<file path="config.mk">
export PLATFORM = asap7
export DESIGN_NAME = tmds_deserializer
export DESIGN_NICKNAME = d
export VERILOG_FILES = /design/src/rtl/tmds_deserializer.sv
export SDC_FILE = /design/constraint.sdc
export NUM_CORES = 1
export LEC_CHECK = 0
export BUFFER_PORTS_ARGS = -buffer_cell BUFx3_ASAP7_75t_R
export CAP_MARGIN = 20
export CELL_PAD_IN_SITES_DETAIL_PLACEMENT = 2
export CELL_PAD_IN_SITES_GLOBAL_PLACEMENT = 2
export CORE_ASPECT_RATIO = 1.4
export CORE_UTILIZATION = 25
export CORNER = TC
export CTS_CLUSTER_DIAMETER = 10
export DETAILED_ROUTE_END_ITERATION = 16
export PLACE_DENSITY_LB_ADDON = 0.1
export SLEW_MARGIN = 20
export SYNTH_ARGS = -nofsm -noshare
export SYNTH_HDL_FRONTEND = slang
export SYNTH_SLANG_ARGS = --single-unit
</file>
<file path="constraint.sdc">
# times in ps, capacitances in fF
create_clock -name clk -period 400 [get_ports clk]
set_input_delay 80 -clock clk [delete_from_list [all_inputs] [get_ports clk]]
set_output_delay 80 -clock clk [all_outputs]
set_load 10 [all_outputs]
</file>
<file path="src/rtl/tmds_deserializer.sv">
// TMDS channel receiver: shifts in one bit per clk, captures 10-bit words and
// bit-slips the word boundary until repeated control tokens establish lock.
module tmds_deserializer #(
  parameter int LOCK_COUNT   = 4,
  parameter int SEARCH_WORDS = 64,
  parameter int LOSS_WORDS   = 4096
) (
  input  logic       clk,
  input  logic       rst,
  input  logic       din,
  output logic [9:0] dout,
  output logic       dout_valid,
  output logic       locked,
  output logic       slip
);

  typedef enum logic [1:0] {SEARCH, CONFIRM, LOCKED} state_t;

  localparam logic [3:0]  LOCK_N   = 4'(LOCK_COUNT);
  localparam logic [7:0]  SEARCH_N = 8'(SEARCH_WORDS);
  localparam logic [15:0] LOSS_N   = 16'(LOSS_WORDS);

  state_t      state, state_nxt;
  logic [9:0]  sr;
  logic [3:0]  phase;
  logic [3:0]  match_cnt, match_nxt;
  logic [7:0]  miss_cnt, miss_nxt;
  logic [15:0] loss_cnt, loss_nxt;
  logic        slip_nxt;
  logic        capture;
  logic [9:0]  word;
  logic        tok;

  function automatic logic is_token(input logic [9:0] w);
    return (w == 10'h354) || (w == 10'h0AB) || (w == 10'h154) || (w == 10'h2AB);
  endfunction

  function automatic logic [3:0] sat_inc4(input logic [3:0] c);
    return (&c) ? c : c + 4'd1;
  endfunction

  function automatic logic [7:0] sat_inc8(input logic [7:0] c);
    return (&c) ? c : c + 8'd1;
  endfunction

  function automatic logic [15:0] sat_inc16(input logic [15:0] c);
    return (&c) ? c : c + 16'd1;
  endfunction

  assign capture = (phase == 4'd9);
  assign word    = {din, sr[9:1]};
  assign tok     = is_token(word);

  always_ff @(posedge clk or negedge rst) begin
    if (!rst) state <= SEARCH;
    else      state <= state_nxt;
  end

  // Alignment decisions are taken only on the capture edge.
  always_comb begin
    state_nxt = state;
    match_nxt = match_cnt;
    miss_nxt  = miss_cnt;
    loss_nxt  = loss_cnt;
    slip_nxt  = 1'b0;
    if (capture) begin
      case (state)
        SEARCH: begin
          if (tok) begin
            miss_nxt  = 8'd0;
            match_nxt = 4'd1;
            loss_nxt  = 16'd0;
            state_nxt = (LOCK_N == 4'd1) ? LOCKED : CONFIRM;
          end else begin
            miss_nxt = sat_inc8(miss_cnt);
            if (miss_nxt == SEARCH_N) begin
              slip_nxt = 1'b1;
              miss_nxt = 8'd0;
            end
          end
        end
        CONFIRM: begin
          if (tok) begin
            match_nxt = sat_inc4(match_cnt);
            if (match_nxt == LOCK_N) begin
              state_nxt = LOCKED;
              loss_nxt  = 16'd0;
            end
          end else begin
            state_nxt = SEARCH;
            miss_nxt  = 8'd1;
            match_nxt = 4'd0;
          end
        end
        LOCKED: begin
          if (tok) begin
            loss_nxt = 16'd0;
          end else begin
            loss_nxt = sat_inc16(loss_cnt);
            if (loss_nxt == LOSS_N) begin
              state_nxt = SEARCH;
              match_nxt = 4'd0;
              miss_nxt  = 8'd0;
              loss_nxt  = 16'd0;
            end
          end
        end
        default: state_nxt = SEARCH;
      endcase
    end
  end

  always_comb begin
    locked = (state == LOCKED);
  end

  // A slip wraps phase 9 -> 1 so the next word is one bit short.
  always_ff @(posedge clk or negedge rst) begin
    if (!rst) begin
      sr         <= 10'd0;
      phase      <= 4'd0;
      dout       <= 10'd0;
      dout_valid <= 1'b0;
      slip       <= 1'b0;
      match_cnt  <= 4'd0;
      miss_cnt   <= 8'd0;
      loss_cnt   <= 16'd0;
    end else begin
      sr        <= word;
      match_cnt <= match_nxt;
      miss_cnt  <= miss_nxt;
      loss_cnt  <= loss_nxt;
      if (capture) begin
        dout       <= word;
        dout_valid <= (state_nxt == LOCKED);
        slip       <= slip_nxt;
        phase      <= slip_nxt ? 4'd1 : 4'd0;
      end else begin
        dout_valid <= 1'b0;
        slip       <= 1'b0;
        phase      <= phase + 4'd1;
      end
    end
  end

endmodule

</file>
==> results of run 1 <==
==> layout make-up <==
cell class                      instances  area share [%]
Sequential cell                        55            37.6
Tie cell                               55            4.34
Tap cell                              116            6.10
Inverter                               45            3.55
Timing Repair Buffer                   50            8.31
Multi-Input combinational cell        211            38.6
Clock inverter                          3           0.605
Clock buffer                            5           0.921
==> registers in the layout, summed over array words and instances, names as in the netlist <==
signal,cells
miss_cnt,8
phase,4
sr,9
slip,1
state,2
loss_cnt,16
dout,10
match_cnt,4
dout_valid,1
==> kinds of logic (layout without fill, tap and decap cells) <==
kind of cell,after synthesis,count (layout)
other,1,55
buffers and inverters,61,103
and+or+nand+nor,111,111
DFF,55,55
AOI/OAI and AO/OA,94,94
xor gates and xnor gates,6,6
==> timing repair <==
action | in CTS | in global routing
setup endpoints to repair | 10 | 16
resized for setup | 2 | 2
endpoints found under the hold margin | 0 | 0
setup buffers | 1 | 3
pin swaps | 6 | 12
==> worst max-delay path, delay by kind of cell, from the launching register on <==
family          cells  cell delay (ps)
xor+xnor            1               27
simple gates        5              233
compound gates      2               50
flops               1               67
==> metal layers <==
| metal | wire [um] | GRT usage, % |
|---|---|---|
| M2 | 380 | 10.7 |
| M3 | 582 | 12.7 |
| M4 | 28 | 0.945 |
| M5 | 16 | 1.29 |
| M6 | 0 | 0 |
| M7 | 0 | 0 |
==> path summary, 6_finish.rpt <==
kind / start / end / slack (ps) / cells past startpoint
worst max-delay path: loss_cnt[3] / miss_cnt[3] / 3 / 8
worst min-delay path: din / sr[9] / 13 / 1
worst max register to register: loss_cnt[3] / miss_cnt[3] / 3 / 8
worst min register to register: miss_cnt[3] / miss_cnt[3] / 57 / 1
max in group asynchronous: rst / dout[9] / 317 / 1
min in group asynchronous: rst / miss_cnt[5] / 36 / 1
==> cells in the mapped netlist <==
cell / number / share of area [%]
AND2x2: 17 / 3.3
AND3x1: 4 / 0.77
AND4x1: 4 / 0.89
AND5x1: 1 / 0.26
AO21x1: 19 / 3.6
AO221x1: 1 / 0.32
AO22x1: 3 / 0.86
AO32x1: 4 / 1.0
AOI21x1: 8 / 2.0
AOI22x1: 4 / 1.3
BUFx2: 7 / 1.1
BUFx3: 6 / 1.1
BUFx4f: 1 / 0.26
BUFx6f: 2 / 0.64
DFFASRHQNx1: 55 / 46
INVx1: 45 / 4.3
NAND2x1: 24 / 4.6
NAND3x1: 1 / 0.35
NOR2x1: 12 / 2.3
NOR3x1: 1 / 0.35
OA211x2: 2 / 0.51
OA21x2: 35 / 7.8
OAI21x1: 18 / 4.6
OR2x2: 8 / 1.5
OR3x1: 19 / 3.6
OR4x1: 16 / 3.6
OR5x1: 4 / 1.0
TIEHIx1: 1 / 0.096
XNOR2x1: 1 / 0.38
XNOR2x2: 4 / 1.4
XOR2x2: 1 / 0.35
==> power by group <==
group | leakage (nW) | switching [mW] | internal [mW]
logic | 37.0 | 0.0166 | 0.00602
clock network | 1.03 | 0.0627 | 0.0283
registers | 8.71 | 0.00253 | 0.107
==> impl_metrics.json, run 1 <==
{
  "status": "completed",
  "hold_slack_ps": 12.5,
  "seq_area_um2": 20.8,
  "synth_comb_area_leader": "simple AND/OR/NAND/NOR gates",
  "final_cell_area_um2": 55.4,
  "stdcell_count": 540,
  "grt_max_degree": 56,
  "initial_core_util_pct": 25.6,
  "rows": 58,
  "synth-xor-area-share_pct": 2.14,
  "port_buffers": 15,
  "place_ws_ps": -3.63,
  "slowest_stage": "DFFASRHQNx1",
  "powerDensity_mw_per_mm2": 4030,
  "layout_setup_ws_ps": 3.32,
  "cp.required_ps": 446,
  "critPathKind": "flop to flop",
  "synth.cell_area_um2": 45.7,
  "gp_congestion": 0.508,
  "layout_common_cells": "55 x DFFASRHQNx1, 55 x TIEHIx1, 46 x BUFx3, 45 x INVx1, 35 x OA21x2",
  "cpMostUsedCell": "OR4x1",
  "num_vias": 3199,
  "postLayoutCoreUtil_pct": 31.1,
  "grt_usage_pct": 5.34,
  "placed_cell_area_um2": 54.0,
  "p_total_mw": 0.223,
  "cts.sinks": 55,
  "cts.clk_slew.worst_paths_ps": 34,
  "cts_hold_buf": 0,
  "die_w_um": 13.4,
  "dp_hpwl_um": 747,
  "tritoncts": "built",
  "fmax_mhz": 2520,
  "hold_class": "primary input to flop",
  "grt_pass1_wl_um": 1650,
  "die_y_um": 18.0,
  "grt_pass1_vias": 3291,
  "dr.first_iter.drc_count": 36,
  "routed_wl_um": 1010,
  "worst_pin_slew_ps": 183,
  "rsz0062_at_grt": "yes",
  "p_leak_nw": 46.7,
  "min_period_ps": 397,
  "avgSynthCellArea_um2": 0.139,
  "syn_inst": 328,
  "final_max_slew_viol_count": 0,
  "ios": 16,
  "core_area_um2": 178,
  "crit_fanout": 8,
  "crit_chain": "OR4x2, OR4x1, OR2x2, XNOR2x1, OR5x1, OA21x2, OR4x1, AOI21x1",
  "synth_fa_ha_area_share_pct": 0,
  "viasPerCell": 5.92,
  "nets": 426,
  "drc": 0,
  "ant_nets": 0,
  "cp.arrival_ps": 443,
  "yosysWarningCount": 1,
  "root_buffer": "BUFx4",
  "setup_tns_ps": 0,
  "fin_crit_sh_pct": 99.2,
  "first_pass_iters": 2,
  "wl_per_cell_um": 1.87,
  "syn_to_final_growth_pct": 21.4,
  "fin_skew_ps": 6.11,
  "antennaDiodeCount": 0,
  "multiInputGateArea_um2": 21.4,
  "setup_viol": 0,
  "synth.distinct_cells": 31,
  "drive_gt1_share_pct": 29.7,
  "place_inst": 528,
  "synth-seq-area-share_pct": 45.7,
  "timing.slew.headroom_pct": 42.7,
  "cp-end-kind": "flop",
  "crit_path_start_kind": "flop",
  "hold_violations": 0,
  "peakVddDrop_v": 0.00113,
  "synth_compound_area_share_pct": 22.1,
  "die_area_um2": 241,
  "cts_buffers": 5,
  "max_stage_delay_ps": 67,
  "synth-simple-area-share_pct": 22.5,
  "clk_latency_ps": 64,
  "drv_cap": 0,
  "fill_cells": 997,
  "ys_seq_elements": 55,
  "cts_buffer_depth": 2,
  "cts.htree.levels": 2,
  "grt_overflow": 0
}
Power figures use the tool's default switching activity.
==> inputs of run 2 (changes only) <==
Settings changed: CELL_PAD_IN_SITES_DETAIL_PLACEMENT 2 to default, CELL_PAD_IN_SITES_GLOBAL_PLACEMENT 2 to default, PLACE_DENSITY_LB_ADDON 0.1 to default.
==> impl_metrics.json, run 2 (same netlist as run 1, synthesis figures left out) <==
{
  "antennaDiodeCount": 0,
  "first_pass_iters": 2,
  "largest_register_ffs": 16,
  "nets": 418,
  "status": "completed",
  "place_ws_ps": 8.36,
  "die_w_um": 13.4,
  "cp-end-kind": "flop",
  "root_buffer": "BUFx4",
  "powerDensity_mw_per_mm2": 4010,
  "final_max_slew_viol_count": 0,
  "place_inst": 523,
  "clk_latency_ps": 61,
  "ios": 16,
  "rows": 58,
  "cts_buffers": 5,
  "grt_pass1_wl_um": 1400,
  "gp_congestion": 0.542,
  "cp.required_ps": 446,
  "grt_usage_pct": 4.36,
  "die_area_um2": 241,
  "num_vias": 3165,
  "fmax_mhz": 2530,
  "peakVddDrop_v": 0.00125,
  "syn_to_final_growth_pct": 20.1,
  "hold_violations": 0,
  "initial_core_util_pct": 25.6,
  "drive_gt1_share_pct": 28.1,
  "port_buffers": 15,
  "crit_fanout": 7,
  "cts.htree.levels": 2,
  "drv_cap": 0,
  "rsz0062_at_grt": "yes",
  "layout_common_cells": "55 x DFFASRHQNx1, 55 x TIEHIx1, 45 x INVx1, 39 x BUFx3, 35 x OA21x2",
  "drc": 0,
  "grt_pass1_vias": 3112,
  "postLayoutCoreUtil_pct": 30.7,
  "setup_tns_ps": 0,
  "die_y_um": 18.0,
  "core_area_um2": 178,
  "fin_crit_sh_pct": 98.7,
  "final_cell_area_um2": 54.9,
  "regMostFlops": "loss_cnt",
  "placed_cell_area_um2": 53.6,
  "dp_hpwl_um": 645,
  "cts_buffer_depth": 2,
  "grt_max_degree": 56,
  "ant_nets": 0,
  "grt_overflow": 0,
  "layout_setup_ws_ps": 5.36,
  "timing.slew.headroom_pct": 45.7,
  "cts.clk_slew.worst_paths_ps": 33,
  "top_regs": "loss_cnt: 16 flops, dout: 10 flops, sr: 9 flops",
  "hold_slack_ps": 13.9,
  "cts.sinks": 55,
  "stdcell_count": 532,
  "cp.arrival_ps": 441,
  "dr.first_iter.drc_count": 80,
  "worst_pin_slew_ps": 174,
  "crit_path_start_kind": "flop",
  "tritoncts": "built",
  "critPathKind": "flop to flop",
  "wl_per_cell_um": 1.58,
  "setup_viol": 0,
  "fin_skew_ps": 4.31,
  "routed_wl_um": 840,
  "min_period_ps": 395,
  "viasPerCell": 5.95,
  "p_leak_nw": 44.6,
  "p_total_mw": 0.220,
  "hold_class": "primary input to flop"
}
-- run 2: area by class of cell --
cell class              instances  area, um^2
inverters                      45        1.97
repair buffers                 42        3.82
well taps                     116        3.38
multi-input cells             211        21.4
clock inverters                 3       0.554
fillers                       821         124
tie cells                      55        2.41
clock buffers                   5       0.510
flip-flops and latches         55        20.8
-- run 2: path summary, 6_finish.rpt --
kind	endpoint	cells past startpoint	start	slack (ps)
max	miss_cnt[7]	9	loss_cnt[2]	5
min	sr[9]	1	din	14
max reg2reg	miss_cnt[7]	9	loss_cnt[2]	5
min reg2reg	miss_cnt[3]	1	miss_cnt[3]	58
max in group asynchronous	sr[9]	1	rst	319
min in group asynchronous	miss_cnt[4]	1	rst	40
-- run 2: per-layer routing --
metal  part of all wire [%]  routed length [um]  GRT usage, %  vias up
M1                        -                   -             -     1232
M2                       35                 295          8.53     1815
M3                       58                 488          10.4       95
M4                      4.2                  35         0.928       23
M5                      2.4                  20          1.02        0
M6                        0                   0             0        0
M7                        0                   0             0        -
-- run 2: timing repair --
| action | in CTS | in global routing |
|---|---|---|
| hold buffers | 0 | 0 |
| setup buffers | 0 | 1 |
| gates resized for setup | 0 | 3 |
| endpoints found under the setup margin | 0 | 10 |
-- run 2: critical path, stage by stage (launching register included) --
cell and delay, ps:
DFFASRHQNx1 67, OR4x1 56, OR4x1 54, OR2x2 33, XNOR2x1 26, OR5x1 48, OA21x2 35, BUFx6f 24
OAI21x1 12, OA21x2 22
-- run 2: report_power, final --
part | total (mW) | switching (mW) | internal, mW
combinational | 0.0225 | 0.0165 | 0.00601
clock | 0.0876 | 0.0592 | 0.0284
sequential | 0.110 | 0.00255 | 0.107
total | 0.220 | 0.0782 | 0.142
==> inputs of run 3 (changes only) <==
--- a/config.mk
+++ b/config.mk
@@ -14,3 +14,3 @@
 export DETAILED_ROUTE_END_ITERATION = 16
-export SLEW_MARGIN = 20
+export SLEW_MARGIN = 10
 export SYNTH_ARGS = -nofsm -noshare
==> constraint.sdc (replaced) <==
# times in ps, capacitances in fF
create_clock -name clk -period 400 [get_ports clk]
set_input_delay 40 -clock clk [delete_from_list [all_inputs] [get_ports clk]]
set_output_delay 40 -clock clk [all_outputs]
set_load 10 [all_outputs]
==> impl_metrics.json, run 3 (same netlist as run 1, synthesis figures left out) <==
{
  "cts.htree.levels": 2,
  "layout_common_cells": "55 x DFFASRHQNx1, 55 x TIEHIx1, 45 x INVx1, 39 x BUFx3, 35 x OA21x2",
  "cp.arrival_ps": 443,
  "cts.sinks": 55,
  "peakVddDrop_v": 0.00125,
  "fin_skew_ps": 4.31,
  "die_area_um2": 241,
  "syn_to_final_growth_pct": 20.4,
  "crit_chain": "OR4x1, OR4x1, OR2x2, XNOR2x1, OR5x1, OA21x2, BUFx6f, OAI21x1, OA21x2",
  "num_vias": 3201,
  "wl_m3_um": 491,
  "crit_fanout": 7,
  "hold_violations": 1,
  "violations": "negative hold slack",
  "fin_crit_sh_pct": 99.1,
  "ios": 16,
  "cts_buffers": 5,
  "dr.first_iter.drc_count": 90,
  "rows": 58,
  "drc": 0,
  "wl_per_cell_um": 1.58,
  "nets": 420,
  "powerDensity_mw_per_mm2": 4010,
  "timing.slew.headroom_pct": 45.8,
  "cts.clk_slew.worst_paths_ps": 33,
  "cp-end-kind": "flop",
  "initial_core_util_pct": 25.6,
  "grt_pass1_vias": 3112,
  "rsz0062_at_grt": "yes",
  "grt_pass1_wl_um": 1400,
  "slowest_stage": "DFFASRHQNx1",
  "first_pass_iters": 4,
  "dp_hpwl_um": 645,
  "die_y_um": 18.0,
  "worst_pin_slew_ps": 173,
  "setup_viol": 0,
  "routed_wl_um": 844,
  "cp.required_ps": 446,
  "critPathKind": "flop to flop",
  "crit_path_start_kind": "flop",
  "port_buffers": 15,
  "cts_buffer_depth": 2,
  "m4_wirelength_um": 38,
  "antennaDiodeCount": 0,
  "top_regs": "loss_cnt: 16 flops, dout: 10 flops, sr: 9 flops",
  "hold_slack_ps": -0.516,
  "drive_gt1_share_pct": 28.5,
  "min_period_ps": 396,
  "tritoncts": "built",
  "drv_cap": 0,
  "status": "complete, but fails checks",
  "wl_m2_um": 296,
  "placed_cell_area_um2": 53.6,
  "viasPerCell": 5.99,
  "crit_buf_inv": 1,
  "die_w_um": 13.4,
  "grt_overflow": 0,
  "final_cell_area_um2": 55.0,
  "final_max_slew_viol_count": 0,
  "grt_max_degree": 56,
  "root_buffer": "BUFx4",
  "setup_tns_ps": 0,
  "ant_nets": 0,
  "grt_usage_pct": 4.36,
  "clk_latency_ps": 61,
  "regMostFlops": "loss_cnt",
  "hold_class": "primary input to async pin",
  "fmax_mhz": 2520,
  "gp_congestion": 0.542,
  "p_leak_nw": 44.8,
  "path_delay_family": "simple AND/OR/NAND/NOR gates",
  "largest_register_ffs": 16,
  "core_area_um2": 178,
  "max_stage_delay_ps": 68
}
## run 3: repair_timing
| action | 4_1_cts | 5_1_grt |
|---|---|---|
| endpoints found under the setup margin | 0 | 10 |
| hold buffers | 2 | 0 |
| endpoints found under the hold margin | 1 | 0 |
| setup buffers | 0 | 1 |
| resized for setup | 0 | 3 |
## run 3: stage by stage
stage	power [mW]	std cells	utilization (%)	hold WS, ps	worst slack, ps
after floorplan	0.129	382	-	18.8	-12.3
after global placement	0.136	523	30.0	44.7	11.7
after detailed placement	0.136	523	30.0	44.9	8.36
after CTS	0.223	533	30.7	3.73	2.31
after global routing	0.230	534	30.8	0.940	-5.22
final	0.221	534	30.8	-0.516	3.65
## run 3: area by class of cell
class                      count  area, um^2
sequential                    55        20.8
tie                           55        2.41
clock buffer                   5       0.510
fill                         819         123
inverter                      45        1.97
clock inverter                 3       0.554
timing repair buffer          44        3.97
tap                          116        3.38
multi-input combinational    211        21.4
## run 3: final timing paths
kind,startpoint,endpoint,slack [ps],cells past startpoint
max,loss_cnt[2],miss_cnt[7],4,9
min,rst,miss_cnt[4],-0.5,1
max reg2reg,loss_cnt[2],miss_cnt[7],4,9
min reg2reg,sr[8],sr[7],57,1
max in group asynchronous,rst,sr[9],359,1
min in group clk,din,sr[9],8,3
## run 3: worst register-to-register path, delay by kind of cell, from the launching register on
family	cells	stage delay, ps
AO/OA/AOI/OAI	3	70
XOR/XNOR	1	27
buffers and inverters	1	24
flip-flops	1	68
AND/OR/NAND/NOR	4	193
## run 3: report_power, final
part	switching, mW	leakage [nW]	internal, mW
clock network	0.0596	1.03	0.0284
logic	0.0166	35.0	0.00626
registers	0.00256	8.71	0.107
total	0.0787	44.8	0.142
## run 3: metal layers
| layer | track usage, % | part of all wire [%] |
|---|---|---|
| M7 | 0 | 0 |
| M6 | 0 | 0 |
| M5 | 0.987 | 2.1 |
| M4 | 0.928 | 4.5 |
| M3 | 10.4 | 58 |
| M2 | 8.53 | 35 |
